File: config.mk
export PLATFORM = asap7
export DESIGN_NAME = ram_address_controller
export DESIGN_NICKNAME = d
export VERILOG_FILES = /design/src/rtl/ram_addr_pkg.sv /design/src/rtl/wrap_counter.sv /design/src/rtl/ram_address_controller.sv
export SDC_FILE = /design/constraint.sdc
export NUM_CORES = 1
export LEC_CHECK = 0
export ABC_AREA = 0
export BUFFER_PORTS_ARGS = -buffer_cell BUFx2_ASAP7_75t_R
export CELL_PAD_IN_SITES_DETAIL_PLACEMENT = 2
export CELL_PAD_IN_SITES_GLOBAL_PLACEMENT = 2
export CORE_ASPECT_RATIO = 0.5
export CORE_UTILIZATION = 37
export CORNER = BC
export DETAILED_ROUTE_END_ITERATION = 10
export PLACE_DENSITY_LB_ADDON = 0.2
export SYNTH_ARGS = -nofsm -noshare
export SYNTH_HDL_FRONTEND = slang
export SYNTH_SLANG_ARGS = --single-unit
File: constraint.sdc
# times in ps, capacitances in fF
create_clock -name Clock -period 560 [get_ports Clock]
set_input_delay 56 -clock Clock [delete_from_list [all_inputs] [get_ports Clock]]
set_output_delay 56 -clock Clock [all_outputs]
set_load 5 [all_outputs]
File: src/rtl/ram_addr_pkg.sv
// Shared constants and helpers for the lab RAM address controllers.
// Holds the default geometries of the 30-word and 40-word lab RAMs.
package ram_addr_pkg;

  localparam int unsigned RAM30_DEPTH      = 30;
  localparam int unsigned RAM30_ADDR_WIDTH = 6;
  localparam int unsigned RAM40_DEPTH      = 40;
  localparam int unsigned RAM40_ADDR_WIDTH = 6;

  // Count must hold DEPTH itself, which can equal 2^ADDR_WIDTH.
  function automatic int unsigned count_width(input int unsigned addr_width);
    return addr_width + 1;
  endfunction

endpackage

File: src/rtl/wrap_counter.sv
// Pointer register that increments on demand and wraps from DEPTH-1 back to 0.
// Used for both the read and the write pointer of ram_address_controller.
module wrap_counter #(
  parameter int unsigned DEPTH      = 30,
  parameter int unsigned ADDR_WIDTH = 6
) (
  input  logic                  Clock,
  input  logic                  Reset,
  input  logic                  inc,
  output logic [ADDR_WIDTH-1:0] value
);

  localparam logic [ADDR_WIDTH-1:0] LAST = ADDR_WIDTH'(DEPTH - 1);

  // NOTE: state registers use non-blocking assignments so every flop samples pre-edge values.
  always_ff @(posedge Clock) begin
    if (Reset) begin
      value <= '0;
    end else if (inc) begin
      value <= (value == LAST) ? '0 : value + ADDR_WIDTH'(1);
    end
  end

endmodule

File: src/rtl/ram_address_controller.sv
// Circular-buffer address generator: wrapping read/write pointers, occupancy, flags, error pulses.
// Build option: define RAM_ADDR_OVERWRITE_EN to let a write into a full buffer discard the oldest word.
module ram_address_controller
  import ram_addr_pkg::*;
#(
  parameter  int unsigned DEPTH       = RAM30_DEPTH,
  parameter  int unsigned ADDR_WIDTH  = RAM30_ADDR_WIDTH,
  localparam int unsigned COUNT_WIDTH = count_width(ADDR_WIDTH)
) (
  input  logic                   Clock,
  input  logic                   Reset,
  input  logic                   WriteRequest,
  input  logic                   ReadRequest,
  output logic [ADDR_WIDTH-1:0]  WriteAddress,
  output logic [ADDR_WIDTH-1:0]  ReadAddress,
  output logic                   WriteEnable,
  output logic                   ReadValid,
  output logic [COUNT_WIDTH-1:0] Count,
  output logic                   Full,
  output logic                   Empty,
  output logic                   Overflow,
  output logic                   Underflow
);

  logic drop_oldest;
  logic advance_read;

  assign Full  = (Count == COUNT_WIDTH'(DEPTH));
  assign Empty = (Count == '0);

  // NOTE: every output of this block gets a value on every path, so no latch is inferred.
  always_comb begin
    ReadValid = ReadRequest & ~Empty;
`ifdef RAM_ADDR_OVERWRITE_EN
    WriteEnable = WriteRequest;
    drop_oldest = WriteRequest & Full & ~ReadValid;
`else
    WriteEnable = WriteRequest & (~Full | ReadValid);
    drop_oldest = 1'b0;
`endif
    advance_read = ReadValid | drop_oldest;
  end

  wrap_counter #(.DEPTH(DEPTH), .ADDR_WIDTH(ADDR_WIDTH)) u_write_ptr (
    .Clock (Clock),
    .Reset (Reset),
    .inc   (WriteEnable),
    .value (WriteAddress)
  );

  wrap_counter #(.DEPTH(DEPTH), .ADDR_WIDTH(ADDR_WIDTH)) u_read_ptr (
    .Clock (Clock),
    .Reset (Reset),
    .inc   (advance_read),
    .value (ReadAddress)
  );

  // An overwrite is a write plus an implicit read, so occupancy is unchanged.
  always_ff @(posedge Clock) begin
    if (Reset) begin
      Count <= '0;
    end else if (WriteEnable & ~ReadValid & ~drop_oldest) begin
      Count <= Count + COUNT_WIDTH'(1);
    end else if (ReadValid & ~WriteEnable) begin
      Count <= Count - COUNT_WIDTH'(1);
    end
  end

  always_ff @(posedge Clock) begin
    if (Reset) begin
      Overflow  <= 1'b0;
      Underflow <= 1'b0;
    end else begin
      Overflow  <= (WriteRequest & ~WriteEnable) | drop_oldest;
      Underflow <= ReadRequest & Empty;
    end
  end

endmodule
==> summary.md, run 1 <==
| Metric | Value |
|---|---|
| Result of the run | finished, final reports clean |
| Fraction of power spent switching nets | 43.3% |
| Number of buffers added to fix hold violations after cts | 0 |
| Syn Area/Cell | 0.123 um^2 |
| Clock transition at the registers of the reported paths | 28 ps |
| Clock Tree Buf Depth | 2 |
| M3 Routed Length | 190 um |
| Die area | 83.5 um^2 |
| Cell type contributing the most total cell area after synthesis | DFFHQNx1 |
| Achievable Freq | 3400 MHz |
| Final net count | 179 |
| Sum of routed wire segments on M2 | 163 um |
| Combinational cell fraction of total power | 52.4% |
| Dominant cells by area after synthesis | DFFHQNx1 33%, XNOR2x2 7.0%, AND2x2 6.2%, INVx1 5.7%, OAI21x1 4.4% |
| Total vias in the final route | 1347 |
| Capture point of the worst reg-to-reg path | Count[4] |
| Final wirelength | 393 um |
| Crit Path Class | flop to flop |
| Max Transition Viols Final | 0 |
| Total routing resource utilization after global routing | 6.25% |
| Required time of the critical path | 589 ps |
| TritonCTS clock tree | built |
| Placer's final routability congestion estimate | 0.491 |
| 1st-pass router iterations | 3 |
| Vias per Instance | 6.44 |
| Top fanout value on the critical path | 13 |
| End-of-flow core utilization | 43.5% |
| Max-slew headroom at the worst pin | 75.4% |
| Overall die height | 6.98 um |
| Count of inserted antenna diode cells | 0 |
| Number of clock sinks | 21 |
| Setup repair after global routing missed its margin | false |
| Wire length of the first global-routing pass | 658 um |
| CTS H-tree depth | 1 |
| Number of global-route vias before repair | 1394 |
| DP Wirelength | 301 um |
| Number of synthesis warnings | 1 |
| Synthesized Nets | 154 |
| M2 usage | 13.2% |
| Cells after Synth | 149 |
| Initial standard-cell utilization of the core | 38.2% |
| Global-route track usage on M3 | 12.6% |
| Core area | 48.0 um^2 |
| R2r setup slk | 266 ps |
| Internal Power | 144 uW |
| Number of I/O pins | 29 |
| Row cnt | 18 |
| Number of flip-flops and latches in the synthesized netlist | 21 |
| Crit start category | flop |
| Post-Synthesis Cell Area | 18.4 um^2 |
| P per Cell Area | 12200 nW/um^2 |
| Global routing usage on M4 | 2.47% |
| Switching pwr | 110 uW |
| Total M4 wirelength after detailed routing | 26 um |
| CTS Root Buffer Type | BUFx2 |
| RR Startpoint | Count[0] |
| Type of the most critical hold path | input pin to flop |
| Number of failing setup endpoints in the final timing report | 0 |
| Share of layout cells above drive strength 1 | 41.6% |
| Most frequent standard cell in the layout excluding fill and tap cells | BUFx2 |
| Overall overflow remaining after global route | 0 |
| Area grow syn2layout | 13.9% |
| TNS Setup | 0 ps |
| WP data arrival | 323 ps |
| IO buf count | 28 |
| Static Leak | 0.0131 uW |
| Worst hold path endpoint | Underflow |
| Clock insertion delay at the later pin of the skew report | 36 ps |
| Number of setup buffers added after CTS | 0 |
| Launch instance of the worst min-delay path | ReadRequest |
| Instance count along the most critical hold path | 2 |
| Sequential cell area fraction in the yosys report | 33.4% |
| Share of the synthesized area in the top cell type | 33.4% |
| Worst R2R Path Depth | 7 |
| Slew of the pin with the lowest slew margin | 78.6 ps |
| Min cycle time layout | 294 ps |
| Gates resized, CTS repair | 0 |
| Share of power burned in registers | 36.5% |
| Critical Path Sink Type | flop |
| Share of the clock period used by the worst path | 52.6% |
| Layer with the highest usage after global routing | M2 |
| Fin Clk Skew | 2.82 ps |
| Routed length per instance | 1.88 um |
| Commonest cells after routing, fill and taps aside | 32 x BUFx2, 24 x INVx1, 21 x DFFHQNx1, 13 x AND2x2, 8 x XNOR2x2 |
| Number of nets with antenna violations after detailed routing | 0 |
| Final Hold Fails | 0 |
| Detailed-route DRC error count | 0 |
| Worst vdd rail ir drop | 2560 uV |
| Distinct cell type count of the synthesized netlist | 33 |
| Number of violations of the max-capacitance limit | 0 |
| Pin count of the biggest net entering global routing | 15 |
| Horizontal die dimension | 12.0 um |
| Count of routing violations after the opening detailed-route iteration | 21 |
| Clock network power share | 11.1% |
| Number of CTS-inserted buffers | 3 |
## critical path, cell delays in order (launching register included)
cell and delay (ps):
DFFHQNx1 67, AND5x2 36, AO21x2 34, AND3x1 38, FAx1 30, OR5x1 43, NAND3x1 14, AND3x2 21
## stage by stage
stage | area [um^2] | setup WS (ps) | cells | power [uW] | hold slack [ps]
floorplan | 18.4 | 291 | 149 | 214 | 45.7
global placement | 20.6 | 269 | 205 | 228 | 47.4
detailed placement | 20.6 | 264 | 205 | 230 | 48.9
CTS | 20.9 | 267 | 209 | 256 | 28.1
global route | 20.9 | 257 | 209 | 264 | 27.3
finish | 20.9 | 266 | 209 | 255 | 29.3
## final cells by class
cell class                 count  area (um^2)
fill                         334         27.1
multi-input combinational     93         10.1
sequential                    21         6.12
timing repair buffer          28         2.04
inverter                      27         1.28
tap                           36         1.05
clock buffer                   4        0.292
## worst max path at each step
stage / slack [ps] / depth (start not counted) / to / startpoint
after detailed placement: 264 / 8 / Count[2] / Count[0]
final: 266 / 7 / Count[4] / Count[0]
after floorplan: 291 / 10 / Count[4] / Count[0]
after global placement: 269 / 8 / Count[2] / Count[0]
after CTS: 267 / 8 / Count[2] / Count[0]
after global routing: 257 / 8 / Count[4] / Count[2]
## power groups by stage
stage / Clock (uW) / Combinational, uW / Sequential, uW
after global routing: 30.4 / 139 / 94.5
after floorplan: 0 / 126 / 88.4
after detailed placement: 0 / 134 / 95.5
after CTS: 28.6 / 135 / 93.1
final: 28.3 / 134 / 92.9
after global placement: 0 / 133 / 95.2
## synth_stat cells
cell type,n
AND2x2,13
AND3x1,7
AND3x2,2
AND4x1,4
AND4x2,2
AND5x2,1
AO21x1,7
AO21x2,1
AO32x1,2
AOI211x1,2
AOI21x1,2
BUFx2,3
BUFx3,2
BUFx6f,3
DFFHQNx1,21
FAx1,1
INVx1,24
INVx2,1
INVx3,1
INVx5,1
NAND2x1,4
NAND3x1,1
NOR2x1,5
NOR3x1,1
OA211x2,3
OA21x2,2
OAI21x1,7
OR2x2,4
OR3x1,7
OR4x1,3
OR4x2,1
OR5x1,3
XNOR2x2,8
## cells by family (layout without fill, tap and decap cells)
logic type      after synthesis  after routing  share of synthesized area [%]
compound gates               26             26                           15.8
xor+xnor                      8              8                           6.99
fa+ha+maj                     1              1                           1.11
buf+inv                      35             59                           11.5
flops                        21             21                           33.4
simple gates                 58             58                           31.2
## metal layers
layer  vias up  part of all wire, %
M4          20                  6.6
M7           -                    0
M3          48                   48
M2         737                   41
M6           0                    0
M1         542                    -
M5           0                  3.3
## sequential cells by signal, indices dropped and copies added, names as in the netlist
register and flops:
Underflow 1, Overflow 1, u_write_ptr.value 6, Count 7, u_read_ptr.value 6
Note: power is estimated with default switching activity, not from simulation.
==> inputs of run 2 (changes only) <==
- CORE_UTILIZATION: 37 -> 31
- clock period: 560 -> 240 ps (I/O delays scaled with it)
==> summary.md, run 2 (same netlist as run 1, synthesis figures left out) <==
| Metric | Value |
|---|---|
| Result of the run | finished, final reports clean |
| Top fanout value on the critical path | 4 |
| Vias per Instance | 6.19 |
| Share of layout cells above drive strength 1 | 48.7% |
| Overall overflow remaining after global route | 0 |
| Count of routing violations after the opening detailed-route iteration | 16 |
| Area occupied by multi-input gates | 10.1 um^2 |
| Sum of internal, switching and leakage power | 687 uW |
| Commonest cells after routing, fill and taps aside | 30 x BUFx2, 24 x INVx1, 18 x DFFHQNx1, 14 x BUFx3, 13 x AND2x2 |
| Required time of the critical path | 273 ps |
| Fin Clk Skew | 1.81 ps |
| Clock insertion delay at the later pin of the skew report | 40 ps |
| Worst vdd rail ir drop | 6860 uV |
| End-of-flow core utilization | 40.7% |
| Total routing resource utilization after global routing | 5.55% |
| RR Startpoint | Count[3] |
| Clock Tree Buf Depth | 2 |
| WP data arrival | 270 ps |
| Static Leak | 0.0152 uW |
| Min cycle time layout | 237 ps |
| Final net count | 195 |
| Fraction of power spent switching nets | 39.5% |
| Sum of routed wire segments on M2 | 180 um |
| CTS H-tree depth | 1 |
| Max-slew headroom at the worst pin | 74.7% |
| DP Wirelength | 338 um |
| Row cnt | 19 |
| Setup repair after global routing missed its margin | true |
| Initial standard-cell utilization of the core | 33.0% |
| Combinational cell fraction of total power | 55.7% |
| Critical Path, Cell by Cell | OR2x2 -> OR4x2 -> AND3x2 -> FAx1 -> INVx1 -> OR5x1 -> NAND3x1 -> AND3x2 |
| Largest registers | Count (7), u_read_ptr.value (6), u_write_ptr.value (6) |
| Total cell area at the placement stage | 22.0 um^2 |
| Area grow syn2layout | 23.5% |
| Number of global-route vias before repair | 1450 |
| Crit Path Class | flop to flop |
| Number of CTS-inserted buffers | 3 |
| Share of power burned in registers | 29.4% |
| Number of violations of the max-capacitance limit | 0 |
| Worst setup margin | 2.51 ps |
| Placer's final routability congestion estimate | 0.526 |
| Count of inserted antenna diode cells | 0 |
| Fillers | 368 |
| Final Cell Area | 22.7 um^2 |
| Launch instance of the worst min-delay path | ReadRequest |
| IO buf count | 28 |
| Most frequent standard cell in the layout excluding fill and tap cells | BUFx2 |
| Worst R2R Path Depth | 8 |
| Total vias in the final route | 1405 |
| Overall die height | 7.44 um |
| P per Cell Area | 30300 nW/um^2 |
| Share of the clock period used by the worst path | 99.0% |
| Total M4 wirelength after detailed routing | 29 um |
| Type of the most critical hold path | input pin to flop |
| Max reg flops | 7 |
| Slowest cell delay on critical path | 49 ps |
| Number of I/O pins | 29 |
| Clock network power share | 14.9% |
| Achievable Freq | 4210 MHz |
| TNS Setup | 0 ps |
| Final Hold Fails | 0 |
| Post-placement setup slack | -3.92 ps |
| Number of clock sinks | 21 |
| Sequential cell area | 6.17 um^2 |
| TritonCTS clock tree | built |
| 1st-pass router iterations | 3 |
| Reg with most FFs | Count |
| Switching pwr | 271 uW |
| Worst-path cell with the longest stage delay | DFFHQNx2 |
| Pin count of the biggest net entering global routing | 15 |
| Most used cell along the critical path | AND3x2 |
| Die area | 95.9 um^2 |
| Final wirelength | 424 um |
| Number of failing setup endpoints in the final timing report | 0 |
| Worst hold path endpoint | Underflow |
| M3 Routed Length | 203 um |
| Clock transition at the registers of the reported paths | 19 ps |
| Horizontal die dimension | 12.9 um |
| Capture point of the worst reg-to-reg path | Count[4] |
| Instance count along the most critical hold path | 3 |
| Crit start category | flop |
| Number of nets with antenna violations after detailed routing | 0 |
| R2r setup slk | 3 ps |
| Max Transition Viols Final | 0 |
| Core area | 55.7 um^2 |
| Detailed-route DRC error count | 0 |
| Slew of the pin with the lowest slew margin | 81.1 ps |
| Critical Path Sink Type | flop |
| Routed length per instance | 1.87 um |
| Internal Power | 416 uW |
| CTS Root Buffer Type | BUFx4 |
| Wire length of the first global-routing pass | 691 um |
[run 2: changes by cell type in the layout (fill, tap and decap cells not counted), moves of 2 or more]
cell	change
BUFx3	+14
DFFHQNx1	-3
BUFx2	-2
DFFHQNx2	+3
BUFx4	+3
[run 2: repair_timing]
item / 4_1_cts / 5_1_grt
hold buffers: 2 / 0
setup buffers: 0 / 0
pin swaps: 1 / 0
hold endpoints to repair: 3 / 0
resized for setup: 0 / 2
setup endpoints to repair: 1 / 2
[run 2: per-stage QoR]
stage	hold slack, ps	std cells
3_5_place_dp	38.5	221
6_report	6.15	227
2_1_floorplan	23.5	149
3_3_place_gp	38.9	221
4_1_cts	5.62	227
5_1_grt	6.13	227
[run 2: how the worst max path moves through the flow]
stage                     startpoint        to  slack [ps]  depth (start not counted)
after floorplan             Count[0]  Count[4]         -19                          9
after global placement      Count[3]  Count[4]           1                          8
after detailed placement    Count[3]  Count[4]          -4                          8
after CTS                   Count[3]  Count[4]         0.7                          8
after global routing        Count[3]  Count[4]          -5                          8
final                       Count[3]  Count[4]           3                          8
[run 2: area by class of cell]
class | count | area share [%]
Multi-Input combinational cell | 93 | 44.7
Sequential cell | 21 | 27.2
Clock buffer | 4 | 2.38
Tap cell | 38 | 4.89
Timing Repair Buffer | 44 | 15.0
Inverter | 27 | 5.79
[run 2: per-layer routing]
layer,track usage (%),part of all wire (%)
M7,0,0
M6,0,0
M5,0.738,2.1
M4,2.49,6.8
M3,11.6,48
M2,12.1,42
[run 2: power by group through the flow]
stage	registers [uW]	clock network (uW)	logic, uW
floorplan	208	0	297
global placement	206	0	381
detailed placement	206	0	384
CTS	201	104	386
global route	203	108	398
finish	202	102	383
[run 2: critical path: cells and delay by family (launching register included)]
family | cells | cell delay, ps
adders and majority gates | 1 | 26
buffers and inverters | 1 | 16
and+or+nand+nor | 6 | 139
DFF | 1 | 49
==> inputs of run 3 (changes only) <==
- CORE_UTILIZATION: 31 -> 36
- CTS_BUF_LIST: unset -> BUFx4_ASAP7_75t_R
- SLEW_MARGIN: unset -> 20
- clock period: 240 -> 227 ps (I/O delays scaled with it)
==> summary.md, run 3 (same netlist as run 1, synthesis figures left out) <==
| Metric | Value |
|---|---|
| Number of violations of the max-capacitance limit | 0 |
| Reg with most FFs | Count |
| Largest registers | Count (7), u_read_ptr.value (6), u_write_ptr.value (6) |
| Area grow syn2layout | 28.2% |
| Max Transition Viols Final | 0 |
| WP data arrival | 271 ps |
| Critical Path, Cell by Cell | BUFx6f -> INVx4 -> OR4x2 -> AND3x4 -> FAx1 -> BUFx3 -> AND2x4 -> AO32x1 -> XNOR2x2 -> AND2x2 |
| Top fanout value on the critical path | 3 |
| Most frequent standard cell in the layout excluding fill and tap cells | BUFx2 |
| DP Wirelength | 325 um |
| Slowest cell delay on critical path | 47 ps |
| Instance count along the most critical hold path | 3 |
| Placer's final routability congestion estimate | 0.509 |
| Total M4 wirelength after detailed routing | 29 um |
| Worst-path cell with the longest stage delay | DFFHQNx2 |
| Share of layout cells above drive strength 1 | 50.8% |
| Number of nets with antenna violations after detailed routing | 0 |
| Overall die height | 7.05 um |
| Static Leak | 0.0162 uW |
| Critical Path Sink Type | flop |
| Initial standard-cell utilization of the core | 37.6% |
| Total vias in the final route | 1492 |
| End-of-flow core utilization | 48.2% |
| Worst vdd rail ir drop | 6150 uV |
| Fillers | 343 |
| Row cnt | 18 |
| TritonCTS clock tree | built |
| Share of the clock period used by the worst path | 104% |
| Count of inserted antenna diode cells | 0 |
| Type of the most critical hold path | input pin to flop |
| Post-placement setup slack | -16.8 ps |
| Horizontal die dimension | 12.1 um |
| Number of clock sinks | 21 |
| Result of the run | finished, violations left |
| Clock insertion delay at the later pin of the skew report | 40 ps |
| Max-slew headroom at the worst pin | 75.2% |
| Overall overflow remaining after global route | 0 |
| Top layer used by detailed routing | M5 |
| Routed length per instance | 2.01 um |
| Slew of the pin with the lowest slew margin | 79.3 ps |
| TNS Setup | -18.7 ps |
| Commonest cells after routing, fill and taps aside | 29 x BUFx2, 24 x INVx1, 20 x BUFx3, 18 x DFFHQNx1, 12 x AND2x2 |
| Required time of the critical path | 262 ps |
| CTS H-tree depth | 1 |
| Number of failing setup endpoints in the final timing report | 3 |
| Area occupied by multi-input gates | 10.3 um^2 |
| Final net count | 203 |
| Worst R2R Path Depth | 10 |
| Pin count of the biggest net entering global routing | 15 |
| Clock Tree Buf Depth | 2 |
| M3 Routed Length | 238 um |
| Path length in cells of the critical path | 10 |
| 1st-pass router iterations | 2 |
| Max reg flops | 7 |
| Crit start category | flop |
| P per Cell Area | 32200 nW/um^2 |
| Crit Path Class | flop to flop |
| Wire length of the first global-routing pass | 747 um |
| Sum of routed wire segments on M2 | 189 um |
| Sequential cell area | 6.17 um^2 |
| Total buffers and inverters traversed by the critical path | 3 |
| Die area | 85.3 um^2 |
| Number of global-route vias before repair | 1553 |
| Achievable Freq | 4230 MHz |
| Count of routing violations after the opening detailed-route iteration | 21 |
| Setup repair after global routing missed its margin | true |
| Fin Clk Skew | 2.25 ps |
| Total routing resource utilization after global routing | 6.96% |
| Number of CTS-inserted buffers | 3 |
| Min cycle time layout | 236 ps |
| Worst setup margin | -9.24 ps |
| Detailed-route DRC error count | 0 |
| CTS Root Buffer Type | BUFx4 |
| IO buf count | 28 |
| Clock transition at the registers of the reported paths | 19 ps |
| Sum of internal, switching and leakage power | 757 uW |
| Crit-path leading delay family | simple AND/OR/NAND/NOR gates |
| Number of I/O pins | 29 |
| Vias per Instance | 6.40 |
| Final wirelength | 469 um |
| Violations in the final reports | setup timing |
| Final Hold Fails | 0 |
| Core area | 48.8 um^2 |
## run 3: cell types whose count changed in the layout (fill, tap and decap cells not counted), sizes merged
cell,previous run,this run
BUF,48,56
## run 3: report_power, final
part / internal (uW) / leakage [uW] / switching [uW] / total [uW]
combinational: 224 / 0.0124 / 236 / 459
clock: 42.3 / 0.000304 / 45.3 / 87.6
sequential: 186 / 0.00356 / 23.4 / 210
total: 452 / 0.0162 / 304 / 757
## run 3: cell type report
class / count / share of cell area [%]
Sequential cell: 21 / 26.2
Timing Repair Buffer: 52 / 18.3
Multi-Input combinational cell: 93 / 43.7
Tap cell: 36 / 4.46
Clock buffer: 4 / 1.73
Inverter: 27 / 5.58
## run 3: per-layer routing
metal	global-route usage, %	up-vias
M1	-	590
M2	14.0	835
M3	15.3	46
M4	3.04	21
M5	1.21	0
M6	0	0
M7	0	-
## run 3: per-stage QoR
step | instance area (um^2) | hold WS (ps) | std cells
after floorplan | 18.5 | 22.2 | 149
after global placement | 21.9 | 37.0 | 219
after detailed placement | 21.9 | 37.0 | 219
after CTS | 23.2 | 4.58 | 231
after global routing | 23.5 | 4.93 | 233
final | 23.5 | 6.08 | 233
## run 3: timing repair
action                                 in CTS  in global routing
gates cloned                                0                  0
endpoints found under the hold margin       3                  0
hold buffers                                2                  0
pin swaps                                   7                  3
gates resized for setup                     4                  5
setup endpoints to repair                   3                  4
setup buffers                               6                  3
## run 3: worst min-delay path: cells and delay by family
| kind | cells | cell delay (ps) |
|---|---|---|
| buffers and inverters | 2 | 25 |
| AND/OR/NAND/NOR | 1 | 11 |
## run 3: worst paths after layout
check,startpoint,endpoint,slack [ps]
worst max-delay path,Count[0],Count[2],-9
worst min-delay path,ReadRequest,Underflow,6
worst max register to register,Count[0],Count[2],-9
worst min register to register,u_read_ptr.value[4],u_read_ptr.value[4],49
